### src/rtl/w_ingress_ctrl.sv
// Write-side ingress: two-entry skid buffer feeding the FIFO write port.
// Optional fill-level tracking is enabled with `define W_INGRESS_LEVEL_EN.
module w_ingress_ctrl #(
  parameter int          DATA_SIZE = 8,
  parameter int          ADDR_SIZE = 4,
  parameter int unsigned AF_THRESH = 14
) (
  input  logic                 w_clk,
  input  logic                 w_rst,
  input  logic [DATA_SIZE-1:0] in_data,
  input  logic                 in_valid,
  output logic                 in_ready,
  input  logic                 w_full,
  input  logic [ADDR_SIZE:0]   w_gray,
  input  logic [ADDR_SIZE:0]   w_syn_r_gray,
  output logic                 w_inc,
  output logic [DATA_SIZE-1:0] w_data,
  output logic [ADDR_SIZE:0]   w_level,
  output logic                 w_almost_full
);

  typedef enum logic [1:0] {
    EMPTY = 2'd0,
    ONE   = 2'd1,
    TWO   = 2'd2
  } state_t;

  state_t               state_q, state_d;
  logic [DATA_SIZE-1:0] head_q, head_d;
  logic [DATA_SIZE-1:0] skid_q, skid_d;
  logic                 rdy_q, rdy_d;
  logic                 accept;
  logic                 pop;

  assign accept   = in_valid & rdy_q;
  assign pop      = (state_q != EMPTY) & ~w_full;
  assign w_inc    = pop;
  assign w_data   = head_q;
  assign in_ready = rdy_q;

  always_ff @(posedge w_clk or posedge w_rst) begin
    if (w_rst) begin
      state_q <= EMPTY;
      head_q  <= '0;
      skid_q  <= '0;
      rdy_q   <= 1'b0;
    end else begin
      state_q <= state_d;
      head_q  <= head_d;
      skid_q  <= skid_d;
      rdy_q   <= rdy_d;
    end
  end

  always_comb begin
    state_d = state_q;
    head_d  = head_q;
    skid_d  = skid_q;
    unique case (state_q)
      EMPTY: begin
        if (accept) begin
          state_d = ONE;
          head_d  = in_data;
        end
      end
      ONE: begin
        if (accept && pop) begin
          head_d = in_data;
        end else if (accept) begin
          skid_d  = in_data;
          state_d = TWO;
        end else if (pop) begin
          state_d = EMPTY;
        end
      end
      TWO: begin
        if (pop) begin
          head_d  = skid_q;
          state_d = ONE;
        end
      end
      default: state_d = EMPTY;
    endcase
    // Ready is registered, so it already reflects next cycle's occupancy.
    rdy_d = (state_d != TWO);
  end

`ifdef W_INGRESS_LEVEL_EN
  localparam logic [ADDR_SIZE:0] AF_LVL = AF_THRESH[ADDR_SIZE:0];

  function automatic logic [ADDR_SIZE:0] gray2bin(
    input logic [ADDR_SIZE:0] g
  );
    logic [ADDR_SIZE:0] b;
    b[ADDR_SIZE] = g[ADDR_SIZE];
    for (int i = ADDR_SIZE - 1; i >= 0; i--) begin
      b[i] = b[i+1] ^ g[i];
    end
    return b;
  endfunction

  logic [ADDR_SIZE:0] w_bin;
  logic [ADDR_SIZE:0] r_bin;
  logic [ADDR_SIZE:0] level_q, level_d;
  logic               af_q, af_d;

  assign w_bin = gray2bin(w_gray);
  assign r_bin = gray2bin(w_syn_r_gray);

  // Modular subtraction handles the wrap when pointer MSBs differ.
  always_comb begin
    level_d = w_bin - r_bin;
    af_d    = (level_d >= AF_LVL);
  end

  always_ff @(posedge w_clk or posedge w_rst) begin
    if (w_rst) begin
      level_q <= '0;
      af_q    <= 1'b0;
    end else begin
      level_q <= level_d;
      af_q    <= af_d;
    end
  end

  assign w_level       = level_q;
  assign w_almost_full = af_q;
`else
  logic unused_ptrs;
  assign unused_ptrs   = ^{w_gray, w_syn_r_gray};
  assign w_level       = '0;
  assign w_almost_full = 1'b0;
`endif

endmodule

### config.mk
export PLATFORM = ihp-sg13g2
export DESIGN_NAME = w_ingress_ctrl
export DESIGN_NICKNAME = d
export VERILOG_FILES = /design/src/rtl/w_ingress_ctrl.sv
export SDC_FILE = /design/constraint.sdc
export NUM_CORES = 1
export LEC_CHECK = 0
export ABC_AREA = 1
export BUFFER_PORTS_ARGS = -buffer_cell sg13g2_buf_2
export CAP_MARGIN = 40
export CORE_AREA = 20 20 83 86
export CTS_CLUSTER_SIZE = 5
export DETAILED_ROUTE_END_ITERATION = 10
export DIE_AREA = 0 0 103 106
export PLACE_DENSITY = 0.78
export SYNTH_ARGS = -nofsm -noshare
export SYNTH_HDL_FRONTEND = slang
export SYNTH_SLANG_ARGS = --single-unit
### constraint.sdc
create_clock -name w_clk -period 1.1 [get_ports w_clk]
set_input_delay 0.055 -clock w_clk [delete_from_list [all_inputs] [get_ports w_clk]]
set_output_delay 0.055 -clock w_clk [all_outputs]
set_load 0.1 [all_outputs]
# ---- Word level (Yosys, flattened, before mapping)
# Cells that the tools add are included.
dict set report totals {
  ff_bits 19
  input_bits 22
  output_inout_bits 16
  word_cells 30
}
dict set report op_classes {
  n_eq_ne 6
  n_mux 10
  bitwise_logic 4
  reduce_logical 6
}
# cell count
set op_table {}
lappend op_table {{$mux W8} 3}
lappend op_table {{$pmux W8 S3} 1}
lappend op_table {{$mux W2} 5}
lappend op_table {{$ne A2 B2 Y1 const B} 4}
lappend op_table {{$pmux W2 S3} 1}
lappend op_table {{$reduce_and A4 Y1} 1}
lappend op_table {{$reduce_and A3 Y1} 1}
lappend op_table {{$reduce_bool A3 Y1} 1}
lappend op_table {{$and A1 B1 Y1} 2}
lappend op_table {{$eq A2 B1 Y1 const B} 1}
lappend op_table {{$eq A2 B2 Y1 const B} 1}
lappend op_table {{$logic_not A2 Y1} 1}
lappend op_table {{$not A1 Y1} 2}
lappend op_table {{$reduce_bool A2 Y1} 1}
lappend op_table {{$logic_and A1 B1 Y1} 1}

# ---- Depth between registers and ports, before layout
# Gate-level depths: netlist of the first run.
dict set report depth {
  ltp_word 7
  depth_mapped 7
  mapped_depth_nobuf 6
}

# ---- Least setup slack after synthesis of the first run
# Ideal clock, no wire load.
dict set report synth_timing {
  path_kind {register to register}
  from {register rdy_q (netlist: in_ready)}
  to {register skid_q[0]}
  setup_time_ns 0.126
  arrival_ns 0.995
  required_time_ns 0.974
  slack_ns -0.022
  stages_incl_launch_ff 6
  path_buffers 1
  period_less_slack_ns 1.122
  path_cell_list {dfrbpq_1 nand2_1 nor2_2 buf_8 nand2_2 o21ai_1}
}
dict set report synth_via {
  elab_chain_len 4
}
# item line_no
set synth_rtl {}
lappend synth_rtl {{from (decl)} 31} ;# logic rdy_q, rdy_d;
lappend synth_rtl {{from (signal assigned)} 51} ;# rdy_q <= rdy_d;
lappend synth_rtl {{$and A1 B1 Y1 *} 35} ;# assign accept = in_valid & rdy_q;
lappend synth_rtl {{$logic_and A1 B1 Y1} 67} ;# if (accept && pop) begin
lappend synth_rtl {{$not A1 Y1 (no source line)} --}
lappend synth_rtl {{$reduce_and A3 Y1 (no source line) *} --}
lappend synth_rtl {{to (signal assigned)} 50} ;# skid_q <= skid_d;
lappend synth_rtl {{to (decl)} 30} ;# logic [DATA_SIZE-1:0] skid_q, skid_d;
# Mark *: on every way between the ends. The rest lies on a longest branch, timed or not.
# A chain may end at the register's enable or synchronous reset.

# ---- Worst setup path after layout of the first run
dict set report layout_timing {
  from {register state_q[1]}
  to {register skid_q[5]}
}
dict set report layout_via {
  elab_chain_len 5
  word_cells_on_any_way 6
  cone_classes {eq/ne: 1; bitwise: 2; reduce/logical: 3}
}
# item line_no
set layout_rtl {}
lappend layout_rtl {{from (decl)} 28} ;# state_t state_q, state_d;
lappend layout_rtl {{from (signal assigned)} 48} ;# state_q <= state_d;
lappend layout_rtl {{$reduce_bool A2 Y1} 36} ;# assign pop = (state_q != EMPTY) & ~w_full;
lappend layout_rtl {{$and A1 B1 Y1} 36}
lappend layout_rtl {{$logic_and A1 B1 Y1} 67}
lappend layout_rtl {{$not A1 Y1 (no source line)} --}
lappend layout_rtl {{$reduce_and A3 Y1 (no source line) *} --}
# Marked as above.

==> Implementation_results.wiki, run 1 <==
{| class="wikitable"
! Metric !! Value
|-
| Core box area || 3774 um^2
|-
| Count of pins over their slew limit || 0
|-
| Via Count || approximately 800
|-
| Status || finished clean
|-
| List of most frequent post-synthesis cells || sg13g2_nand2_1, sg13g2_dfrbpq_1, sg13g2_nand3_1, sg13g2_inv_1, sg13g2_o21ai_1
|-
| Number of instances in the synthesized netlist || between 100 and 150
|-
| Clock transition at the registers of the reported paths || approximately 0.07 ns
|-
| Ratio of cells with drive above 1 in the final layout || roughly 22%
|-
| Initial detailed-routing violation count || between 40 and 50
|-
| DRC violations left || 0
|-
| Mean Syn Cell Area || 14.55 um^2
|-
| Clock net sink count || 19
|-
| Number of max-fanout violations in the final report || 0
|-
| Layout overhead on the synthesized area || 15.15%
|-
| Via count of the first global-routing pass || 889
|-
| Share of the synthesized area in the top cell type || 52.89%
|-
| Distinct cell type count of the synthesized netlist || 13
|-
| Post_cts resized || 0
|-
| Starting density of the core || 46.63%
|-
| Yosys warnings || 1
|-
| Share of the clock period used by the worst path after layout || 85.57%
|-
| Detailed-route wire length per cell || 20.19 um
|-
| Hold Crit Depth || 3
|-
| Power per Cell Area || 1380 nW/um^2
|-
| Longest Clk Path Bufs || 2
|-
| Cell type contributing the most total cell area after synthesis || sg13g2_dfrbpq_1
|-
| Transition time of the tightest slew-check pin || 0.2419 ns
|-
| Max-slew headroom || ~90%
|-
| Buffer count from post-CTS setup fixing || 0
|-
| Post-synthesis simple-gate area fraction || 30.41%
|-
| Minimum setup slack among reg-to-reg paths || 0.16 ns
|-
| Proportion of synthesized area in mux cells || 0%
|-
| Area taken by multi-input logic gates || 635.0 um^2
|-
| Worst path required time || 1.16 ns
|-
| Top Ports || 38
|-
| Insertion delay to the later sink of the worst-skew pair || 0.20 ns
|-
| Global placement routability congestion || slightly below 0.5
|-
| Area occupied by registers || 932.6 um^2
|-
| Total wire length || about 3200 um
|-
| Number of synthesized register bits || 19
|-
| Static Leakage || 114.5 nW
|-
| Cell area after synthesis || between 1500 and 2000 um^2
|-
| Horiz. Die Dim || a little over 100 um
|-
| Number of hold buffers added after cts || 0
|-
| Highest clock rate || 1062 MHz
|-
| Compound-gate portion of the synthesized area || under 10%
|-
| Number of inserted diodes || 0
|-
| Cts bufs inserted || 5
|-
| Clock period minus worst slack || 0.9413 ns
|-
| Worst hold-check path type || primary input to flop
|-
| Post-synthesis xor/xnor area fraction || 0%
|-
| Overall global routing resource usage || under 10%
|-
| Data arrival time of the worst path || 1.00 ns
|-
| Critical path capture point type || flop
|-
| Critical path class || flop to flop
|-
| Worst min-delay path endpoint || skid_q[1]
|-
| Htree depth || 2
|-
| Startpoint kind of the worst setup timing path || flop
|-
| Startpoint of the worst-slack reg-to-reg timing path || state_q[1]
|-
| Overflow left after global routing || 0
|-
| Portion of the post-synthesis area used by sequential elements || 52.89%
|-
| Number of maximum-capacitance constraint violations || 0
|-
| Most numerous cell in the Yosys netlist || sg13g2_nand2_1
|-
| Main combinational cell family by area after synthesis || simple AND/OR/NAND/NOR gates
|-
| First-pass GRT wire length || 5320 um
|-
| Worst Setup SP || state_q[1]
|-
| Top cells by area in the synthesized netlist || sg13g2_dfrbpq_1, sg13g2_nand2_1, sg13g2_nand3_1
|-
| Via count normalized by instance count || 5.154
|-
| Fill cell count || 234
|-
| Worst hold start || in_data[1]
|-
| 1st-pass router iterations || 4
|-
| Final-layout setup total negative slack || 0 ns
|-
| Final setup fails || 0
|-
| Layout Skew || around 0.016 ns
|-
| CP Max Fanout || 8
|-
| PnR Total Power || 0.002798 W
|-
| Total Die Area || roughly 11,000 um^2
|-
| Number of cells on the worst reg-to-reg path || 6
|-
| Maximum number of pins on one net before global-route repair || 9
|-
| Number of well-tap cells placed || 0
|-
| Die H || 106 um
|-
| Final number of hold-violating endpoints || 0
|-
| Nets || 177
|-
| Max VDD drop || about 18,000 uV
|-
| Unrepaired setup endpoints after global routing || false
|-
| Final standard cell utilization of the core || 53.70%
|-
| Reg2Reg Capture Point || skid_q[5]
|-
| Prevailing post-synth register cell || sg13g2_dfrbpq_1
|-
| Clock tree from TritonCTS || done
|-
| CTS Root Buffer Type || sg13g2_buf_2
|-
| HPWL after detailed placement || 2512 um
|-
| Total of buffers placed on input and output ports || 21
|-
| Number of antenna violations at the first check in global routing || 0
|-
| Number of standard-cell rows in the floorplan || 16
|-
| Post-route antenna net violation count || 0
|}
-- critical path: stages, from the launching register on --
cell	delay (ns)
sg13g2_dfrbpq_1	0.23
sg13g2_inv_4	0.05
sg13g2_nand3_1	0.11
sg13g2_nor2_2	0.09
sg13g2_buf_1	0.18
sg13g2_nand2_1	0.09
sg13g2_o21ai_1	0.05
-- power breakdown --
| group | internal [W] | total (W) | switching (W) |
|---|---|---|---|
| clock network | 0.000113 | 0.000269 | 0.000156 |
| logic | 0.000240 | 0.00109 | 0.000847 |
| registers | 0.00134 | 0.00144 | 0.0000986 |
-- flip-flops by register name, indices dropped and copies added, names as in the netlist --
signal    count
skid_q        8
w_data        8
state_q       2
in_ready      1
-- per-layer routing --
layer   routed length [um]  share of wire [%]  track usage (%)  up-vias
Metal1                   -                  -                -      447
Metal2                1743                 55            12.92      347
Metal3                1341                 43            6.616       10
Metal4                  64                2.0                0        0
Metal5                   0                  0                0        -
-- worst max-delay path by stage --
stage | endpoint | slack (ns) | depth (start not counted)
after floorplan | w_inc | 0.09 | 3
after global placement | skid_q[7] | 0.22 | 6
after detailed placement | skid_q[5] | 0.18 | 6
after CTS | skid_q[5] | 0.15 | 6
after global routing | skid_q[2] | 0.02 | 6
final | skid_q[5] | 0.16 | 6
-- layout by cell type, fill, tap and decap left out, drive strengths merged --
cell type   n
dfrbpq     19
a21oi       2
tielo       6
nand3      17
inv        16
o21ai       9
buf        38
nand2      48
nor2        1
-- cell type report --
cell class	count	area share, %
clock inverters	1	0.2686
flip-flops and latches	19	46.02
tie cells	6	2.149
inverters	15	4.297
multi-input cells	77	31.33
repair buffers	31	12.98
clock buffers	7	2.954
-- cell families after synthesis --
group	count (synthesis)
AND/OR/NAND/NOR	66
flip-flops	19
other	1
buffers and inverters	24
AO/OA/AOI/OAI	11
-- through the flow --
stage	hold WS, ns	cell area [um^2]	std cells	setup WS (ns)
after floorplan	0.1465	1798	126	0.09059
after global placement	0.2260	1961	148	0.2186
after detailed placement	0.2373	1961	148	0.1843
after CTS	0.02137	2027	156	0.1486
after global routing	0.01100	2027	156	0.02046
final	0.02550	2027	156	0.1587
Power figures use the tool's default switching activity.
==> run 2: changes to the inputs <==
--- a/config.mk
+++ b/config.mk
@@ -5,14 +5,14 @@
 export SDC_FILE = /design/constraint.sdc
 export NUM_CORES = 1
 export LEC_CHECK = 0
-export ABC_AREA = 1
+export ABC_AREA = 0
 export BUFFER_PORTS_ARGS = -buffer_cell sg13g2_buf_2
 export CAP_MARGIN = 40
 export CORE_AREA = 20 20 83 86
 export CTS_CLUSTER_SIZE = 5
 export DETAILED_ROUTE_END_ITERATION = 10
 export DIE_AREA = 0 0 103 106
-export PLACE_DENSITY = 0.78
+export PLACE_DENSITY = 0.74
 export SYNTH_ARGS = -nofsm -noshare
 export SYNTH_HDL_FRONTEND = slang
 export SYNTH_SLANG_ARGS = --single-unit
==> run 2 against run 1 <==
  * Synthesized area shrank 8.9%
  * Synthesized cell count shrank 44%
  * Clock-buffer cell count is the same
  * Worst setup slack lost 0.045 ns
  * Die area is the same
==> Implementation_results.wiki, run 2 <==
{| class="wikitable"
! Metric !! Value
|-
| Status || finished clean
|-
| Startpoint of the worst-slack reg-to-reg timing path || state_q[1]
|-
| Number of synthesized register bits || 19 (unchanged)
|-
| Worst Setup SP || state_q[1]
|-
| Longest Clk Path Bufs || 2 (unchanged)
|-
| Post-route antenna net violation count || 0 (unchanged)
|-
| Data arrival time of the worst path || 1.06 ns (+0.06 ns)
|-
| Most common cell after layout, fill and taps aside || sg13g2_buf_2
|-
| Number of well-tap cells placed || 0 (unchanged)
|-
| Max VDD drop || 7233 uV (-60%)
|-
| Number of standard-cell rows in the floorplan || 16 (unchanged)
|-
| Overflow left after global routing || 0 (unchanged)
|-
| Top cells by area in the synthesized netlist || sg13g2_dfrbpq_1, sg13g2_mux2_1, sg13g2_buf_1
|-
| Max-slew headroom || 90.83% (+0.48 points)
|-
| Core box area || 3774 um^2 (unchanged)
|-
| Critical path capture point type || flop
|-
| Pint || 0.001881 W (+11%)
|-
| Power per Cell Area || 1574 nW/um^2 (+14%)
|-
| CP Max Fanout || 5 (-3)
|-
| Switching Power || 0.001077 W (-2.2%)
|-
| Fill cell count || 220 (-6.0%)
|-
| Nets || 121 (-32%)
|-
| Total of buffers placed on input and output ports || 21 (unchanged)
|-
| Final number of hold-violating endpoints || 0 (unchanged)
|-
| Share of the clock period used by the worst path after layout || 89.65% (+4.1 points)
|-
| Cell area after synthesis || 1604 um^2 (-8.9%)
|-
| Cts bufs inserted || 5 (unchanged)
|-
| Number of antenna violations at the first check in global routing || 0 (unchanged)
|-
| Final-layout setup total negative slack || 0 ns (unchanged)
|-
| Clock tree from TritonCTS || done
|-
| Transition time of the tightest slew-check pin || 0.2299 ns (-0.01198 ns)
|-
| Most numerous cell on the critical path || sg13g2_mux2_1
|-
| Number of hold buffers added after cts || 0 (unchanged)
|-
| Horiz. Die Dim || 103 um (unchanged)
|-
| Die H || 106 um (unchanged)
|-
| Final setup fails || 0 (unchanged)
|-
| DRC violations left || 0 (unchanged)
|-
| Via count normalized by instance count || 5.670 (+10%)
|-
| Clock transition at the registers of the reported paths || 0.06 ns (about the same)
|-
| Prevailing post-synth register cell || sg13g2_dfrbpq_1
|-
| Number of instances in the synthesized netlist || 68 (-44%)
|-
| Number of max-fanout violations in the final report || 0 (unchanged)
|-
| Portion of the post-synthesis area used by sequential elements || 58.03% (+5.1 points)
|-
| Share of the synthesized area in the top cell type || 58.03% (+5.1 points)
|-
| Yosys warnings || 1 (unchanged)
|-
| First-pass GRT wire length || 4377 um (-18%)
|-
| Layout overhead on the synthesized area || 17.19%
|-
| Number of instances in the placed design || 92 (-38%)
|-
| Maximum cell stage delay along the critical path || 0.24 ns (about the same)
|-
| Starting density of the core || 42.50% (-4.1 points)
|-
| Overall global routing resource usage || 3.872% (-0.77 points)
|-
| Total Die Area || 10,920 um^2 (unchanged)
|-
| Clock net sink count || 19 (unchanged)
|-
| Layout Skew || 0.008809 ns (-0.006979 ns)
|-
| Highest clock rate || 1014 MHz (-4.6%)
|-
| Most numerous cell in the Yosys netlist || sg13g2_mux2_1
|-
| HPWL after detailed placement || 2122 um (-16%)
|-
| Slowest cell on crit path || sg13g2_dfrbpq_1
|-
| Via Count || 567 (-29%)
|-
| Register share of total power || 50.4% (-1.1 points)
|-
| Number of maximum-capacitance constraint violations || 0 (unchanged)
|-
| Detailed-route wire length per cell || 27.62 um (+37%)
|-
| Top Ports || 38 (unchanged)
|-
| CTS Root Buffer Type || sg13g2_buf_2
|-
| Clock period minus worst slack || 0.9861 ns (+0.04488 ns)
|-
| Buffer count from post-CTS setup fixing || 0 (unchanged)
|-
| List of most frequent post-synthesis cells || sg13g2_mux2_1, sg13g2_dfrbpq_1, sg13g2_buf_1, sg13g2_inv_1
|-
| Worst path required time || 1.17 ns (about the same)
|-
| Net switching fraction of the power || 36.40% (-3.0 points)
|-
| Layout Cells excl Fill || 100 (-36%)
|-
| Initial detailed-routing violation count || 23 (-51%)
|-
| Global placement routability congestion || 0.5259 (+7.3%)
|-
| Count of pins over their slew limit || 0 (unchanged)
|-
| Distinct cell type count of the synthesized netlist || 18 (+5)
|-
| Unrepaired setup endpoints after global routing || false
|-
| Most frequent cells in the layout || sg13g2_buf_2, sg13g2_mux2_1, sg13g2_dfrbpq_1, sg13g2_tielo, sg13g2_buf_1
|-
| 1st-pass router iterations || 4 (unchanged)
|-
| Worst hold start || in_data[0]
|-
| Number of inserted diodes || 0 (unchanged)
|-
| Combinational share of power || 40.6% (+1.7 points)
|-
| Critical path cell sequence || nor2b_1, buf_1, mux2_1, mux2_1
|-
| Mean Syn Cell Area || 23.59 um^2 (+62%)
|-
| Via count of the first global-routing pass || 668 (-25%)
|-
| Htree depth || 2 (unchanged)
|-
| Clk pwr share || 9.1% (-0.5 points)
|-
| Ratio of cells with drive above 1 in the final layout || 35.00% (+13 points)
|-
| Cell type contributing the most total cell area after synthesis || sg13g2_dfrbpq_1
|-
| Critical path class || flop to flop
|-
| Summed area of non-filler cells in the final layout || 1880 um^2 (-7.3%)
|-
| Insertion delay to the later sink of the worst-skew pair || 0.19 ns (about the same)
|-
| Startpoint kind of the worst setup timing path || flop
|-
| Maximum number of pins on one net before global-route repair || 9 (unchanged)
|-
| Worst hold-check path type || primary input to flop
|-
| Static Leakage || 128.7 nW (+12%)
|-
| DP Area || 1813 um^2 (-7.6%)
|-
| Total wire length || 2762 um (-12%)
|}
==> run 2: cell count changes after synthesis, moves of 2 or more <==
cell / previous run / this run
sg13g2_buf_8: 2 / 0
sg13g2_inv_1: 14 / 3
sg13g2_mux2_1: 0 / 24
sg13g2_nand2_1: 42 / 0
sg13g2_nand2_2: 6 / 2
sg13g2_nand3_1: 17 / 0
sg13g2_nor2_1: 0 / 2
sg13g2_o21ai_1: 9 / 1
==> run 2: routing by layer <==
metal	wire length, um	part of all wire [%]	GRT usage (%)
Metal2	1429	52	9.425
Metal3	1317	48	6.485
Metal4	15	0.54	0
Metal5	0	0	0
==> run 2: metrics by stage <==
stage	hold slack [ns]	setup slack [ns]	power, W	util (%)
3_5_place_dp	0.2559	0.1006	0.002715	48.03
3_3_place_gp	0.2553	0.1145	0.002697	48.03
6_report	0.05838	0.1139	0.002958	49.81
4_1_cts	0.05707	0.06389	0.002982	49.76
2_1_floorplan	0.1842	0.06799	0.002489	-
5_1_grt	0.03340	0.02943	0.003079	49.81
==> run 2: area by class of cell <==
class,instances,area [um^2],share of cell area (%)
tie cells,6,43.55,2.317
clock buffers,7,59.88,3.185
repair buffers,27,239.5,12.74
clock inverters,1,5.443,0.2896
multi-input cells,37,582.4,30.98
inverters,3,16.33,0.8687
flip-flops and latches,19,932.6,49.61
==> run 2: timing repair <==
action,CTS,global route
hold endpoints to repair,0,0
gates resized for setup,0,1
setup endpoints to repair,0,1
==> run 2: power by group through the flow <==
stage	Combinational [W]	Clock (W)	Sequential, W
6_report	0.00120	0.000268	0.00149
5_1_grt	0.00126	0.000301	0.00152
4_1_cts	0.00122	0.000274	0.00149
3_5_place_dp	0.00121	0	0.00151
3_3_place_gp	0.00120	0	0.00150
2_1_floorplan	0.000476	0	0.00201
==> run 2: cells by family (layout without fill, tap and decap cells) <==
group           Yosys count  count (layout)  synth area share (%)
buf+inv                  11              38                 5.204
other cells               1               6                0.4525
simple gates              8               8                 4.977
compound gates            4               4                 2.941
mux                      25              25                 28.39
flops                    19              19                 58.03
==> run 2: path summary, 6_finish.rpt <==
check / endpoint / slack, ns / cells past startpoint
setup / recovery: w_data[4] / 0.11 / 4
hold / removal: skid_q[0] / 0.06 / 2
setup reg to reg: w_data[4] / 0.11 / 4
hold reg to reg: w_data[3] / 0.32 / 1
max in group asynchronous: w_data[4] / 0.65 / 3
min in group asynchronous: skid_q[3] / 0.14 / 2
==> run 2: worst max-delay path: cells and delay by family (launching register included) <==
family / cells / cell delay (ns)
flip-flops: 1 / 0.24
buffers and inverters: 1 / 0.17
multiplexers: 2 / 0.30
AND/OR/NAND/NOR: 1 / 0.16
==> run 3: changes to the inputs <==
--- a/config.mk
+++ b/config.mk
@@ -13,6 +13,7 @@
 export DETAILED_ROUTE_END_ITERATION = 10
 export DIE_AREA = 0 0 103 106
 export PLACE_DENSITY = 0.74
+export SETUP_SLACK_MARGIN = 0.5
 export SYNTH_ARGS = -nofsm -noshare
 export SYNTH_HDL_FRONTEND = slang
 export SYNTH_SLANG_ARGS = --single-unit
==> run 3 against run 2 <==
  * Combinational power rose by 29%
  * Clock skew fell by 0.0033 ns
  * Largest cell class unchanged
  * Fmax rose by 4.2%
  * Via count rose by 7.8%
  * Clock power rose by 2%
  * Worst hold slack got worse by 0.0060 ns
  * Design area rose by 15%
  * Worst setup slack improved by 0.040 ns
==> Implementation_results.wiki, run 3 (synthesized netlist as in run 2, its figures left out) <==
{| class="wikitable"
! Metric !! Value
|-
| Status || finished clean
|-
| Cts bufs inserted || 5 (unchanged)
|-
| Layout overhead on the synthesized area || 34.50%
|-
| Layout Skew || 0.005499 ns (-0.003310 ns)
|-
| Number of maximum-capacitance constraint violations || 0 (unchanged)
|-
| Count of buffer and inverter cells on the critical path || 1 (unchanged)
|-
| Data arrival time of the worst path || 1.02 ns (-0.04 ns)
|-
| Startpoint kind of the worst setup timing path || flop
|-
| 1st-pass router iterations || 4 (unchanged)
|-
| Overflow left after global routing || 0 (unchanged)
|-
| Post-route antenna net violation count || 0 (unchanged)
|-
| First-pass GRT wire length || 4586 um (+4.8%)
|-
| Initial detailed-routing violation count || 21 (-8.7%)
|-
| Overall global routing resource usage || 4.046% (+0.17 points)
|-
| Number of antenna violations at the first check in global routing || 0 (unchanged)
|-
| Count of pins over their slew limit || 0 (unchanged)
|-
| Critical path class || flop to flop
|-
| Core box area || 3774 um^2 (unchanged)
|-
| Via count of the first global-routing pass || 677 (+1.3%)
|-
| Max VDD drop || 7471 uV (+3.3%)
|-
| Clock net sink count || 19 (unchanged)
|-
| Global placement routability congestion || 0.5243 (-0.30%)
|-
| Total Die Area || 10,920 um^2 (unchanged)
|-
| Via Count || 611 (+7.8%)
|-
| Number of standard-cell rows in the floorplan || 16 (unchanged)
|-
| Maximum number of pins on one net before global-route repair || 9 (unchanged)
|-
| CTS Root Buffer Type || sg13g2_buf_2
|-
| Total of buffers placed on input and output ports || 21 (unchanged)
|-
| CP Max Fanout || 8 (+3)
|-
| Insertion delay to the later sink of the worst-skew pair || 0.19 ns (about the same)
|-
| Clock transition at the registers of the reported paths || 0.06 ns (about the same)
|-
| Most common cell after layout, fill and taps aside || sg13g2_mux2_1
|-
| Slowest cell on crit path || sg13g2_dfrbpq_2
|-
| Top Ports || 38 (unchanged)
|-
| Critical path cell sequence || nand2_2, nor3_1, a221oi_1, buf_4, mux2_1
|-
| Longest Clk Path Bufs || 2 (unchanged)
|-
| Layout Cells excl Fill || 111 (+11%)
|-
| Total wire length || 2979 um (+7.9%)
|-
| Static Leakage || 115.8 nW (-10%)
|-
| Detailed-route wire length per cell || 26.84 um (-2.8%)
|-
| Critical path capture point type || flop
|-
| Share of the clock period used by the worst path after layout || 86.03% (-3.6 points)
|-
| Starting density of the core || 42.50% (unchanged)
|-
| Worst hold-check path type || primary input to flop
|-
| Number of inserted diodes || 0 (unchanged)
|-
| Highest clock rate || 1057 MHz (+4.2%)
|-
| Number of well-tap cells placed || 0 (unchanged)
|-
| Number of hold buffers added after cts || 0 (unchanged)
|-
| DRC violations left || 0 (unchanged)
|-
| HPWL after detailed placement || 2165 um (+2.1%)
|-
| Worst path required time || 1.18 ns (about the same)
|-
| Global routing usage on Metal4 || 0% (unchanged)
|-
| Ratio of cells with drive above 1 in the final layout || 45.05% (+10 points)
|-
| Clock period minus worst slack || 0.9464 ns (-0.03976 ns)
|-
| Final setup fails || 0 (unchanged)
|-
| Maximum cell stage delay along the critical path || 0.22 ns (-0.02 ns)
|-
| Number of max-fanout violations in the final report || 0 (unchanged)
|-
| Power per Cell Area || 1563 nW/um^2 (-0.66%)
|-
| Unrepaired setup endpoints after global routing || true
|-
| Final number of hold-violating endpoints || 0 (unchanged)
|-
| Htree depth || 2 (unchanged)
|-
| Horiz. Die Dim || 103 um (unchanged)
|-
| Nets || 132 (+9.1%)
|-
| Transition time of the tightest slew-check pin || 0.2342 ns (+0.004356 ns)
|-
| Most frequent cells in the layout || sg13g2_mux2_1, sg13g2_buf_2, sg13g2_buf_1, sg13g2_buf_8, sg13g2_dfrbpq_1
|-
| Number of instances in the placed design || 92 (unchanged)
|-
| Clock tree from TritonCTS || done
|-
| Final-layout setup total negative slack || 0 ns (unchanged)
|-
| Max-slew headroom || 90.66% (-0.17 points)
|-
| Grt peak-use layer || Metal2
|-
| Top delay family on crit path || simple AND/OR/NAND/NOR gates
|-
| Via count normalized by instance count || 5.505 (-2.9%)
|-
| Metal3 Usage GRT || 6.386% (-0.099 points)
|-
| Metal2 routing resource usage after global routing || 10.39% (+0.97 points)
|-
| Die H || 106 um (unchanged)
|}
[run 3: cell types whose count changed in the layout (fill, tap and decap cells not counted), sizes merged]
cell  change
buf      +11
[run 3: through the flow]
stage | setup slack (ns) | cell area, um^2 | utilization, % | total power (W) | hold WS, ns
6_report | 0.1536 | 2157 | 57.16 | 0.003372 | 0.05240
5_1_grt | 0.09371 | 2157 | 57.16 | 0.003499 | 0.03137
4_1_cts | 0.1378 | 2083 | 55.19 | 0.003292 | 0.04696
3_5_place_dp | 0.1383 | 1840 | 48.75 | 0.002749 | 0.2535
3_3_place_gp | 0.1940 | 1840 | 48.75 | 0.002718 | 0.2539
2_1_floorplan | 0.06807 | 1653 | - | 0.002505 | 0.1842
[run 3: cell type report]
cell class	count	area, um^2
Timing Repair Buffer	38	489.9
Sequential cell	19	947.1
Inverter	3	18.14
Clock inverter	1	5.443
Clock buffer	7	59.88
Tie cell	6	43.55
Multi-Input combinational cell	37	593.3
Fill cell	211	1617
[run 3: final timing paths]
kind / slack (ns) / startpoint / to / cells after the start
setup / recovery: 0.15 / in_ready / w_data[3] / 5
max in group asynchronous: 0.63 / w_rst / w_data[7] / 3
setup reg to reg: 0.15 / in_ready / w_data[3] / 5
min in group asynchronous: 0.16 / w_rst / state_q[1] / 2
hold / removal: 0.05 / in_data[0] / skid_q[0] / 2
hold reg to reg: 0.33 / skid_q[0] / skid_q[0] / 1
[run 3: worst register-to-register path, stage by stage (launching register included)]
cell and delay, ns:
sg13g2_dfrbpq_2 0.22, sg13g2_nand2_2 0.08, sg13g2_nor3_1 0.16, sg13g2_a221oi_1 0.08, sg13g2_buf_4 0.13, sg13g2_mux2_1 0.14
[run 3: repair_timing]
action	in CTS	in global routing
setup endpoints to repair	29	29
pin swaps	3	2
hold endpoints to repair	0	0
setup buffers	4	7
gates resized for setup	24	7
[run 3: routing by layer]
layer | vias up | wire length [um]
Metal3 | 6 | 1331
Metal2 | 281 | 1616
Metal5 | - | 0
Metal4 | 0 | 31
Metal1 | 324 | -
[run 3: report_power, final]
| group | switching, W | internal (W) |
|---|---|---|
| sequential | 0.000148 | 0.00140 |
| combinational | 0.000850 | 0.000698 |
| clock | 0.000160 | 0.000114 |
